--- src/rtl/mod_latch_bank.sv ---
// Clocked multi-channel capture bank: snapshots crit-gated channel words and
// hands each snapshot downstream over valid/ready, flagging overwritten snapshots.
//
// state | meaning
// EMPTY | no snapshot pending downstream
// FULL  | snapshot held on dataOut, outValid=1
module mod_latch_bank #(
  parameter int WIDTH     = 8,
  parameter int CHANNELS  = 4,
  parameter int EDGE_MODE = 0
) (
  input  logic                      clk,
  input  logic                      rstN,
  input  logic [CHANNELS*WIDTH-1:0] dataIn,
  input  logic [CHANNELS-1:0]       chanEn,
  input  logic                      crit,
  output logic [CHANNELS*WIDTH-1:0] dataOut,
  output logic                      outValid,
  input  logic                      outReady,
  output logic                      overrun,
  input  logic                      clrOverrun,
  output logic [15:0]               capCount
);

  typedef enum logic [0:0] {EMPTY = 1'b0, FULL = 1'b1} state_t;

  localparam logic EDGE = (EDGE_MODE != 0);

  state_t state;
  logic   critQ;
  logic   cap;

  // In level mode critQ is masked off, so cap simply follows crit.
  always_comb begin
    cap = crit & ~(critQ & EDGE);
  end

  always_ff @(posedge clk or negedge rstN) begin
    if (!rstN) begin
      state    <= EMPTY;
      outValid <= 1'b0;
      critQ    <= 1'b0;
      dataOut  <= '0;
      overrun  <= 1'b0;
      capCount <= 16'd0;
    end else begin
      critQ <= crit;

      if (cap) begin
        for (int k = 0; k < CHANNELS; k++) begin
          if (chanEn[k]) begin
            dataOut[k*WIDTH +: WIDTH] <= dataIn[k*WIDTH +: WIDTH];
          end
        end
        capCount <= capCount + 16'd1;
      end

      // Set has priority over a coincident clear.
      if (state == FULL && !outReady && cap) begin
        overrun <= 1'b1;
      end else if (clrOverrun) begin
        overrun <= 1'b0;
      end

      case (state)
        EMPTY: begin
          if (cap) begin
            state    <= FULL;
            outValid <= 1'b1;
          end
        end
        FULL: begin
          if (outReady && !cap) begin
            state    <= EMPTY;
            outValid <= 1'b0;
          end
        end
        default: begin
          state    <= EMPTY;
          outValid <= 1'b0;
        end
      endcase
    end
  end

endmodule

--- config.mk ---
export PLATFORM = asap7
export DESIGN_NAME = mod_latch_bank
export DESIGN_NICKNAME = d
export VERILOG_FILES = /design/src/rtl/mod_latch_bank.sv
export SDC_FILE = /design/constraint.sdc
export NUM_CORES = 1
export LEC_CHECK = 0
export BUFFER_PORTS_ARGS = -buffer_cell BUFx2_ASAP7_75t_R
export CAP_MARGIN = 20
export CORE_ASPECT_RATIO = 2
export CORE_UTILIZATION = 51
export CORNER = BC
export DETAILED_ROUTE_END_ITERATION = 6
export HOLD_SLACK_MARGIN = 2.0
export PLACE_DENSITY = 0.92
export SLEW_MARGIN = 20
export SYNTH_ARGS = -nofsm -noshare
export SYNTH_HDL_FRONTEND = slang
export SYNTH_SLANG_ARGS = --single-unit
--- constraint.sdc ---
# times in ps, capacitances in fF
create_clock -name clk -period 230 [get_ports clk]
set_input_delay 34.5 -clock clk [delete_from_list [all_inputs] [get_ports clk]]
set_output_delay 34.5 -clock clk [all_outputs]
set_load 5 [all_outputs]
=== Word-level counts from Yosys, hierarchy flattened ===
Cells that the tools add are included.

* $add $sub $neg: 1
* Mux-type cells: 8
* Reductions and logical operators: 11
* Multipliers: 0
* $lt $le $gt $ge: 0
* Equality and inequality tests: 2
* Bitwise gates (word level): 1
* Shift operators: 0
* Divide/modulo/power cells: 0

{| class="wikitable"
|+ Operators with widths
! operator !! count
|-
| adder 16 x 1 -> 16 bit (second input constant) || 1
|-
| AND reduction 2 bit || 5
|-
| two-way mux 1 bit || 6
|-
| case mux 1 bit (2 select lines) || 2
|-
| logical AND 1 bit || 3
|-
| zero test 1 bit || 2
|-
| inequality test 2 x 1 -> 1 bit (second input constant) || 1
|-
| inequality test 2 bit (second input constant) || 1
|-
| nonzero test 2 bit || 1
|-
| inverter 1 bit || 1
|}

* Input bits: 41
* Memories: 0
* Bits in latches: 0
* ROM bits: 0
* Memory bits (writable): 0
* Register bits after elaboration: 51

=== Depth between registers and ports, before layout ===
Gate-level depths: netlist of the first run.

* Depth after elaboration: 4
* Depth in mapped cells: 5
* Depth with buffers taken out: 4

=== Worst setup path after synthesis of the first run ===
No wires, ideal clock.

* Path type: register to register
* Start: register capCount[0]
* End: register capCount[7]
* Data arrival time: 150.0 ps
* Library setup time: 14.7 ps
* Path buffers: 1
* Period minus slack after synthesis: 164.7 ps
* Stages on the path, launching flop included: 5
* Data required time: 215.3 ps
* Path slack: 65.3 ps
* Cell sequence: DFFASRHQNx1 OR5x1 BUFx6f OR4x1 XNOR2x2

* Word-level cells in the longest chain between the ends: 1

{| class="wikitable"
|+ RTL lines
! what !! RTL line !! source
|-
| from (decl) || 22 || <nowiki>output logic [15:0] capCount</nowiki>
|-
| from (signal assigned) || 55 || <nowiki>capCount <= capCount + 16'd1;</nowiki>
|-
| adder 16 x 1 -> 16 bit || 55 ||
|}

Every way passes these cells.
A chain may end at the register's enable or synchronous reset.

=== Worst setup path after layout of the first run ===
* Start: register capCount[0]
* End: register capCount[10]

The elaborated chain is that of the path after synthesis.

==> results of run 1 <==
==> registers in the layout, summed over array words and instances, names as in the netlist <==
| register | count |
|---|---|
| overrun | 1 |
| dataOut | 32 |
| capCount | 16 |
| state | 1 |
| outValid | 1 |
==> routing by layer <==
layer	up-vias	global-route usage	share of wire	routed length, um
M3	208	0.156	0.48	318
M1	921	-	-	-
M6	0	0	0	0
M5	0	0.0289	0.035	23
M4	30	0.0516	0.18	116
M2	1286	0.163	0.30	197
M7	-	0	0	0
==> worst max-delay path, cell delays in order, from the launching register on <==
cell	delay [ps]
DFFASRHQNx1	53
OR5x1	59
OR4x1	35
XNOR2x2	22
==> through the flow <==
step	util	cells	total power, mW	hold slack, ps	setup slack, ps
floorplan	-	272	0.731	17.6	65.3
global placement	0.681	437	0.839	46.5	45.8
detailed placement	0.681	437	0.847	46.9	42.3
CTS	0.690	443	0.993	3.97	48.0
global route	0.690	443	1.02	2.58	43.5
finish	0.690	443	0.988	5.33	45.4
==> cell families (layout without fill, tap and decap cells) <==
| logic type | Yosys count | count (layout) |
|---|---|---|
| flip-flops | 51 | 51 |
| AND/OR/NAND/NOR | 57 | 57 |
| XOR/XNOR | 13 | 13 |
| buffers and inverters | 62 | 149 |
| AO/OA/AOI/OAI | 38 | 38 |
| other | 1 | 51 |
==> cell usage after synthesis, types with 3 or more instances <==
master / count / area share
DFFASRHQNx1: 51 / 0.58
INVx1: 51 / 0.067
AO21x1: 31 / 0.081
AND3x1: 30 / 0.079
XNOR2x2: 11 / 0.053
BUFx2: 9 / 0.020
OR4x1: 7 / 0.021
NAND2x1: 6 / 0.016
OR3x1: 5 / 0.013
AND2x2: 3 / 0.0079
OR5x1: 3 / 0.011
==> final timing paths <==
kind / slack (ps) / from / cells after the start / end
setup / recovery: 45 / capCount[0] / 3 / capCount[10]
hold / removal: 5 / dataIn[24] / 2 / dataOut[24]
setup reg to reg: 45 / capCount[0] / 3 / capCount[10]
hold reg to reg: 47 / capCount[14] / 2 / capCount[14]
max in group asynchronous: 178 / rstN / 1 / dataOut[11]
min in group asynchronous: 22 / rstN / 1 / capCount[10]
==> layout make-up <==
| type | count | area, um^2 | share of cell area |
|---|---|---|---|
| tie | 51 | 2.23 | 0.0503 |
| multi-input combinational | 108 | 10.8 | 0.244 |
| timing repair buffer | 91 | 6.65 | 0.150 |
| inverter | 52 | 2.29 | 0.0516 |
| clock buffer | 6 | 0.583 | 0.0131 |
| tap | 84 | 2.45 | 0.0552 |
| sequential | 51 | 19.3 | 0.436 |
==> power by group <==
group | switching, mW | leakage [nW] | internal, mW
combinational | 0.237 | 12.5 | 0.171
clock | 0.0916 | 0.424 | 0.0582
sequential | 0.0581 | 5.94 | 0.372
==> impl_results.md, run 1 <==
- Final Cycle Share: 0.802
- Cell count after synthesis: between 200 and 250
- Total number of vias: roughly 2,400
- Number of global-route vias before repair: between 2,000 and 2,500
- Number of hold violations in the final report: 0
- Weighted congestion reported at the end of routability-driven placement: approximately 0.54
- Unique masters post-synth: 22
- Maxcap violations: 0
- Relative slew slack: 0.500
- Worst hold-check path type: in2reg
- CTS Buffer Depth: 2
- Worst setup path category: reg2reg
- Data arrival time of the critical path: 214 ps
- Commonest non-fill, non-tap cells in the layout: BUFx2 (91), INVx1 (51), DFFASRHQNx1 (51), TIEHIx1 (51), AO21x1 (31)
- Clock input transition at the sequential cells of the worst setup and hold paths: ~20 ps
- Final critical delay including setup and external delays: ~180 ps
- Resized cells post-CTS: 0
- Fraction of final layout cells sized beyond drive strength 1: 0.326
- Wire length after detailed routing: ~660 um
- H-tree level count: 2
- F_max: roughly 5400 MHz
- Count of input and output buffers: 90
- ANT cells: 0
- Most frequent standard cell in the layout excluding fill and tap cells: BUFx2
- Required arrival time at the worst endpoint: between 200 and 300 ps
- Ys async rst share: 1.00
- Number of nets with antenna violations after detailed routing: 0
- Filler cells: 321
- Kind of start point of the critical path: flip-flop
- HPWL after detailed placement: around 530 um
- Pin count of the biggest net entering global routing: 52
- Synthesized cell area: 33.3 um^2
- Detailed Route Iter0 Violations: 36
- Combinational family with the most area after synthesis: simple AND/OR/NAND/NOR gates
- Run status: finished clean
- Number of clock sinks: 51
- Number of DRC violations after detailed routing: 0
- Wire length per cell after detailed routing: 1.48 um
- Leakage power of the design: ~19 nW
- Endpoint class of the critical path: flip-flop
- Average instance area after synthesis: between 0.15 and 0.2 um^2
- PwrDens: ~22,000 mW/mm^2
- Area of the die: 104 um^2
- Number of hold buffers added after CTS: 0
- Total setup buffers inserted after CTS: 0
- Via density per instance: roughly 5.5
- Die Span X: roughly 7.7 um
- Post-synthesis compound-gate area fraction: 0.106
- Synthesis Warnings: 1
- First drt pass iteration count: 3
- Effective utilization at floorplan: 0.518
- Largest driver fanout on the critical path: 12
- Predominant post-synthesis flop cell: DFFASRHQNx1
- Fin area: between 40 and 50 um^2
- Vertical extent of the die: 13.4 um
- Number of nets in the final layout: about 400
- Clock insertion delay at the later pin of the skew report: roughly 43 ps
- Core area: approximately 64 um^2
- I/O pin cnt: 91
- Worst voltage drop across the vdd grid: 0.0101 V
- Transition at the pin with the smallest max-transition slack: roughly 160 ps
- Clk root buf: BUFx4
- Setup Viol. Count Final: 0
- Fraction of the mapped netlist area in simple logic gates: 0.155
- Setup total negative slack: 0 ps
- Total global routing overflow: 0
- Unrepaired setup endpoints after global routing: no
- Total track usage: 0.0806
- Flops & latches, synth: 51
- Number of buffers added by the clock tree synthesis step: 5
- Sequential area share after synthesis: 0.581
- Row count: 42
- Fin Clk Skew: roughly 3.1 ps
- First-pass GRT wire length: ~1100 um
- Final Slew Violations: 0
- Cell area after placement: 43.8 um^2
- Share of the synthesized netlist area taken by xor and xnor gates: 0.0635
- Synth-to-layout area growth: 33.2%
- Adder and majority gate portion of the synthesized area: 0
- Clock tree from TritonCTS: built
No activity file was read; power rests on OpenSTA's default activity.
==> inputs of run 2 (changes only) <==
==> constraint.sdc (replaced) <==
# times in ps, capacitances in fF
create_clock -name clk -period 175 [get_ports clk]
set_input_delay 26.25 -clock clk [delete_from_list [all_inputs] [get_ports clk]]
set_output_delay 26.25 -clock clk [all_outputs]
set_load 5 [all_outputs]
==> run 2 against run 1 <==
Clock skew fell by 0.29 ps. Critical path depth fell by 1. Setup slack got worse by 39 ps. Flip-flop and latch count did not move. Sequential power rose by 27%. Clock power rose by 31%. Sequential share of layout area fell by 1.1 points. Hold slack got worse by 2.2 ps. First-iteration DRC count rose by 58%. Design area rose by 2.6%. Count of clock-buffer cells in the layout did not move. Total power rose by 35%. Critical path type is now reg2out. Critical endpoint is now capCount[8]. Largest cell class unchanged.
==> impl_results.md, run 2 (same netlist as run 1, synthesis figures left out) <==
- Run status: finished clean
- Worst hold-check path type: in2reg
- Clk root buf: BUFx4
- Worst setup path category: reg2out
- Flip-flop count of the largest register, all copies and words added: 32 (unchanged)
- Final critical delay including setup and external delays: 168 ps
- Most frequent standard cell in the layout excluding fill and tap cells: BUFx2
- ANT cells: 0 (unchanged)
- PwrDens: 29,300 mW/mm^2 (+32%)
- Number of global-route vias before repair: 2,482 (+1.8%)
- Registers with the most flip-flops: dataOut: 32 flops, capCount: 16 flops
- Count of input and output buffers: 90 (unchanged)
- F_max: approximately 5900 MHz
- Endpoint class of the critical path: output pin
- Relative slew slack: 0.822 (+0.322)
- Commonest non-fill, non-tap cells in the layout: BUFx2 (96), INVx1 (51), DFFASRHQNx1 (51), TIEHIx1 (51), AO21x1 (31)
- Setup total negative slack: 0 ps (unchanged)
- Number of clock sinks: 51 (unchanged)
- Effective utilization at floorplan: 0.518 (unchanged)
- Synth-to-layout area growth: 36.7%
- Data arrival time of the critical path: 142 ps (-72 ps)
- Cell family with the largest share of critical-path delay: flip-flops
- Area of the die: 104 um^2 (unchanged)
- Total number of vias: 2,499 (+2.2%)
- Transition at the pin with the smallest max-transition slack: 56.9 ps (-103 ps)
- I/O pin cnt: 91 (unchanged)
- Total global routing overflow: 0 (unchanged)
- Unrepaired setup endpoints after global routing: no
- Clock tree from TritonCTS: built
- Wire length per cell after detailed routing: 1.43 um (-3.5%)
- Kind of start point of the critical path: flip-flop
- Cell at the slowest stage of the critical path: DFFASRHQNx1
- Switching power as a share of total power: 0.384 (-0.00699)
- Bufs and invs on worst path: 2 (+2)
- Final Cycle Share: 0.962
- Number of nets in the final layout: 413 (+3.0%)
- Required arrival time at the worst endpoint: 149 ps (-111 ps)
- Core area: 64.3 um^2 (unchanged)
- Weighted congestion reported at the end of routability-driven placement: 0.538 (about the same)
- Internal power: 0.821 mW (+37%)
- Pin count of the biggest net entering global routing: 43 (-17%)
- Non-filler instance count after layout: 455 (+2.7%)
- Fin Clk Skew: 2.78 ps (-0.295 ps)
- HPWL after detailed placement: 526 um (-0.17%)
- Number of buffers added by the clock tree synthesis step: 5 (unchanged)
- CTS Buffer Depth: 2 (unchanged)
- Switching Power: 0.513 mW (+33%)
- Dpl cells: 444 (+1.6%)
- Clock insertion delay at the later pin of the skew report: 43 ps (about the same)
- Worst-case setup margin in the final layout: 6.63 ps (-38.8 ps)
- Filler cells: 320 (-0.31%)
- Clock Power Share: 0.147 (-0.005)
- Maxcap violations: 0 (unchanged)
- Worst voltage drop across the vdd grid: 0.0155 V (+54%)
- Pre-CTS setup slack: 8.79 ps (-33.6 ps)
- First-pass GRT wire length: 1090 um (+0.28%)
- Vertical extent of the die: 13.4 um (unchanged)
- Largest driver fanout on the critical path: 9 (-3)
- Row count: 42 (unchanged)
- Final Slew Violations: 0 (unchanged)
- Die Span X: 7.71 um (unchanged)
- Critical path, cell by cell: INVx1 -> BUFx2
- Number of DRC violations after detailed routing: 0 (unchanged)
- Wire length after detailed routing: 651 um (-0.91%)
- Via density per instance: 5.49 (-0.49%)
- Largest stage delay, worst path: 66 ps (+7 ps)
- Total track usage: 0.0798 (-0.000811)
- Flop pwr share: 0.409 (-0.027)
- M4 WL post-DR: 121 um (+4.3%)
- Leakage power of the design: 19.9 nW (+5.4%)
- M2 Wirelength: 202 um (+2.5%)
- Setup Viol. Count Final: 0 (unchanged)
- Proportion of power drawn by combinational gates: 0.444 (+0.031)
- M3 wire length: 302 um (-5.0%)
- Number of nets with antenna violations after detailed routing: 0 (unchanged)
- First drt pass iteration count: 2 (-1)
- Largest reg by FF count: dataOut
- Number of hold violations in the final report: 0 (unchanged)
- Detailed Route Iter0 Violations: 57 (+58%)
- Fraction of final layout cells sized beyond drive strength 1: 0.348 (+0.0218)
- H-tree level count: 2 (unchanged)
- Total power after layout: 1.33 mW (+35%)
- Clock input transition at the sequential cells of the worst setup and hold paths: 19 ps (about the same)
## run 2: changes by cell type in the layout (fill, tap and decap cells not counted)
cell	change
BUFx2	+5
BUFx3	+4
BUFx6f	+3
## run 2: final cells by class
type | count | area (um^2) | share of cell area
Sequential cell | 51 | 19.3 | 0.425
Multi-Input combinational cell | 108 | 10.8 | 0.238
Timing Repair Buffer | 103 | 7.80 | 0.171
Tap cell | 84 | 2.45 | 0.0538
Inverter | 52 | 2.29 | 0.0503
Tie cell | 51 | 2.23 | 0.0490
Clock buffer | 6 | 0.583 | 0.0128
## run 2: worst register-to-register path, delay by kind of cell, from the launching register on
kind	cells	stage delay (ps)
XOR/XNOR	1	21
flip-flops	1	48
AND/OR/NAND/NOR	3	84
## run 2: repair_timing
item                      in CTS  in global routing
gates resized for setup        0                  0
hold endpoints to repair      12                  0
setup buffers                  0                  0
hold buffers                   5                  0
## run 2: power groups by stage
stage | Combinational [mW] | Sequential, mW | Clock [mW]
after floorplan | 0.409 | 0.553 | 0
after global placement | 0.585 | 0.552 | 0
after detailed placement | 0.591 | 0.555 | 0
after CTS | 0.595 | 0.545 | 0.200
after global routing | 0.616 | 0.550 | 0.209
final | 0.592 | 0.545 | 0.196
## run 2: final timing paths
| check | from | end | slack (ps) | depth (start not counted) |
|---|---|---|---|---|
| setup reg to reg | capCount[11] | capCount[15] | 10 | 4 |
| hold reg to reg | dataOut[18] | dataOut[18] | 48 | 2 |
| min in group asynchronous | rstN | capCount[9] | 6 | 3 |
| hold / removal | outReady | state | 3 | 3 |
| max in group asynchronous | rstN | dataOut[23] | 150 | 3 |
| setup / recovery | capCount[8] | capCount[8] | 7 | 2 |
## run 2: metrics by stage
stage	area, um^2	utilization	hold WS (ps)
final	45.5	0.708	3.17
after global routing	45.5	0.708	2.07
after CTS	45.5	0.708	2.94
after detailed placement	44.6	0.693	31.2
after global placement	44.6	0.693	31.2
after floorplan	35.5	-	9.35
## run 2: metal layers
layer / share of wire / global-route usage
M7: 0 / 0
M6: 0 / 0
M5: 0.037 / 0.0274
M4: 0.19 / 0.0536
M3: 0.46 / 0.148
M2: 0.31 / 0.168
==> inputs of run 3 (changes only) <==
--- a/config.mk
+++ b/config.mk
@@ -8,11 +8,14 @@
 export BUFFER_PORTS_ARGS = -buffer_cell BUFx2_ASAP7_75t_R
 export CAP_MARGIN = 20
 export CORE_ASPECT_RATIO = 2
+export CORE_MARGIN = 1.2
 export CORE_UTILIZATION = 51
 export CORNER = BC
+export CTS_BUF_LIST = BUFx16f_ASAP7_75t_R
 export DETAILED_ROUTE_END_ITERATION = 6
 export HOLD_SLACK_MARGIN = 2.0
 export PLACE_DENSITY = 0.92
+export REMOVE_ABC_BUFFERS = 1
 export SLEW_MARGIN = 20
 export SYNTH_ARGS = -nofsm -noshare
 export SYNTH_HDL_FRONTEND = slang
==> run 3 against run 2 <==
Utilization increased by 2.9 points. Non-clock buffer count shrank 5. Global-route usage fell by 0.48 points. Via count fell by 1.4%.
==> impl_results.md, run 3 (same netlist as run 1, synthesis figures left out) <==
- Endpoint class of the critical path: flip-flop
- Worst hold-check path type: in2async
- Critical path, cell by cell: OR4x1 -> OR3x1 -> OR4x1 -> XNOR2x2
- First drt pass iteration count: 4 (+2)
- PwrDens: 33,800 mW/mm^2 (+15%)
- Largest driver fanout on the critical path: 3 (-6)
- Resized cells post-CTS: 0 (unchanged)
- Number of clock sinks: 51 (unchanged)
- Worst voltage drop across the vdd grid: 0.0286 V (+84%)
- CTS Buffer Depth: 2 (unchanged)
- Number of nets with antenna violations after detailed routing: 0 (unchanged)
- Number of global-route vias before repair: 2,368 (-4.6%)
- Unrepaired setup endpoints after global routing: no
- Fin Clk Skew: 1.82 ps (-0.960 ps)
- Number of buffers added by the clock tree synthesis step: 5 (unchanged)
- Required arrival time at the worst endpoint: 194 ps (+45 ps)
- Cell family with the largest share of critical-path delay: simple AND/OR/NAND/NOR gates
- Number of DRC violations after detailed routing: 0 (unchanged)
- Commonest non-fill, non-tap cells in the layout: BUFx2 (90), INVx1 (53), DFFASRHQNx1 (51), TIEHIx1 (51), AO21x1 (31)
- Die Span X: 8.11 um (+5.2%)
- Fraction of final layout cells sized beyond drive strength 1: 0.337 (-0.0108)
- Clock tree from TritonCTS: built
- Most frequent standard cell in the layout excluding fill and tap cells: BUFx2
- Kind of start point of the critical path: flip-flop
- Clock insertion delay at the later pin of the skew report: 31 ps (-12 ps)
- Largest stage delay, worst path: 45 ps (-21 ps)
- Count of input and output buffers: 90 (unchanged)
- Most frequent cell on the critical path: OR4x1
- H-tree level count: 2 (unchanged)
- Effective utilization at floorplan: 0.531 (+0.0126)
- Critical R2R Launch: capCount[11]
- Run status: finished clean
- Slack of the worst reg-to-reg path: 11 ps (about the same)
- I/O pin cnt: 91 (unchanged)
- Via density per instance: 5.47 (-0.35%)
- Pre-CTS setup slack: 9.51 ps (+0.727 ps)
- Wire length per cell after detailed routing: 1.54 um (+7.6%)
- Setup total negative slack: 0 ps (unchanged)
- Setup Viol. Count Final: 0 (unchanged)
- Data arrival time of the critical path: 183 ps (+41 ps)
- HPWL after detailed placement: 576 um (+9.5%)
- Leakage power of the design: 21.0 nW (+5.3%)
- Reg-to-reg endpoint: capCount[15]
- Clock input transition at the sequential cells of the worst setup and hold paths: 10 ps (-10 ps)
- Synth-to-layout area growth: 38.9%
- Detailed Route Iter0 Violations: 46 (-19%)
- Clk root buf: BUFx16f
- Number of nets in the final layout: 408 (-1.2%)
- Transition at the pin with the smallest max-transition slack: 74.1 ps (+17.1 ps)
- Weighted congestion reported at the end of routability-driven placement: 0.493 (-8.3%)
- Cell area after placement: 44.5 um^2 (-0.13%)
- Wire length after detailed routing: 693 um (+6.5%)
- Worst-case setup margin in the final layout: 10.7 ps (+4.08 ps)
- Total global routing overflow: 0 (unchanged)
- Total power after layout: 1.56 mW (+17%)
- Row count: 41 (-2.4%)
- Flip-flop count of the largest register, all copies and words added: 32 (unchanged)
- Fin area: 46.3 um^2 (+1.6%)
- Pin count of the biggest net entering global routing: 40 (-7.0%)
- Hold WS: 2.13 ps (-1.04 ps)
- Number of hold buffers added after CTS: 0 (-5)
- Path depth of the worst reg2reg path: 4 (unchanged)
- Maxcap violations: 0 (unchanged)
- Cell at the slowest stage of the critical path: DFFASRHQNx1
- Area of the die: 112 um^2 (+8.3%)
- Final critical delay including setup and external delays: 164 ps (-4.08 ps)
- Worst setup path category: reg2reg
- Largest reg by FF count: dataOut
- Final Cycle Share: 0.939 (-0.0233)
- Number of hold violations in the final report: 0 (unchanged)
- Total setup buffers inserted after CTS: 0 (unchanged)
- Total track usage: 0.0750 (-0.00478)
- F_max: 6090 MHz (+2.5%)
- Total number of vias: 2,463 (-1.4%)
- Registers with the most flip-flops: dataOut: 32 flops, capCount: 16 flops
- Core area: 62.8 um^2 (-2.4%)
- Final Slew Violations: 0 (unchanged)
- Relative slew slack: 0.769 (-0.0535)
- Vertical extent of the die: 13.8 um (+3.0%)
- ANT cells: 0 (unchanged)
- Bufs and invs on worst path: 0 (-2)
- First-pass GRT wire length: 1110 um (+1.7%)
[run 3: cell count changes in the layout (fill, tap and decap cells not counted)]
cell     previous run  this run
BUFx16f             0         5
BUFx2              96        90
BUFx4               5         0
INVx1              51        53
INVx2               1         2
[run 3: stage by stage]
stage / util / cells
2_1_floorplan: - / 262
3_3_place_gp: 0.709 / 442
3_5_place_dp: 0.709 / 442
4_1_cts: 0.737 / 450
5_1_grt: 0.737 / 450
6_report: 0.737 / 450
[run 3: area by class of cell]
class / count / area, um^2
clock buffer: 5 / 1.60
clock inverter: 3 / 0.146
fill: 334 / 16.5
inverter: 52 / 2.29
multi-input combinational: 108 / 10.8
sequential: 51 / 19.3
tap: 82 / 2.39
tie: 51 / 2.23
timing repair buffer: 98 / 7.44
[run 3: worst max-delay path by stage]
| stage | startpoint | to | slack [ps] | depth (start not counted) |
|---|---|---|---|---|
| floorplan | capCount[0] | capCount[15] | 7 | 3 |
| detailed placement | crit | capCount[7] | 10 | 6 |
| CTS | capCount[11] | capCount[15] | 12 | 4 |
| global placement | crit | capCount[13] | 10 | 6 |
| finish | capCount[11] | capCount[15] | 11 | 4 |
| global route | capCount[11] | capCount[15] | 8 | 4 |
[run 3: power by group]
part	internal [mW]	switching [mW]
logic	0.254	0.340
clock network	0.265	0.157
registers	0.493	0.0555
[run 3: worst reg2reg max path, stage by stage, from the launching register on]
cell and delay, ps:
DFFASRHQNx1 45, OR4x1 34, OR3x1 23, OR4x1 28
XNOR2x2 22
[run 3: metal layers]
metal | routed length [um] | track usage | vias up
M1 | - | - | 936
M2 | 198 | 0.135 | 1295
M3 | 371 | 0.160 | 168
M4 | 60 | 0.0267 | 64
M5 | 63 | 0.0447 | 0
M6 | 0 | 0 | 0
M7 | 0 | 0 | -
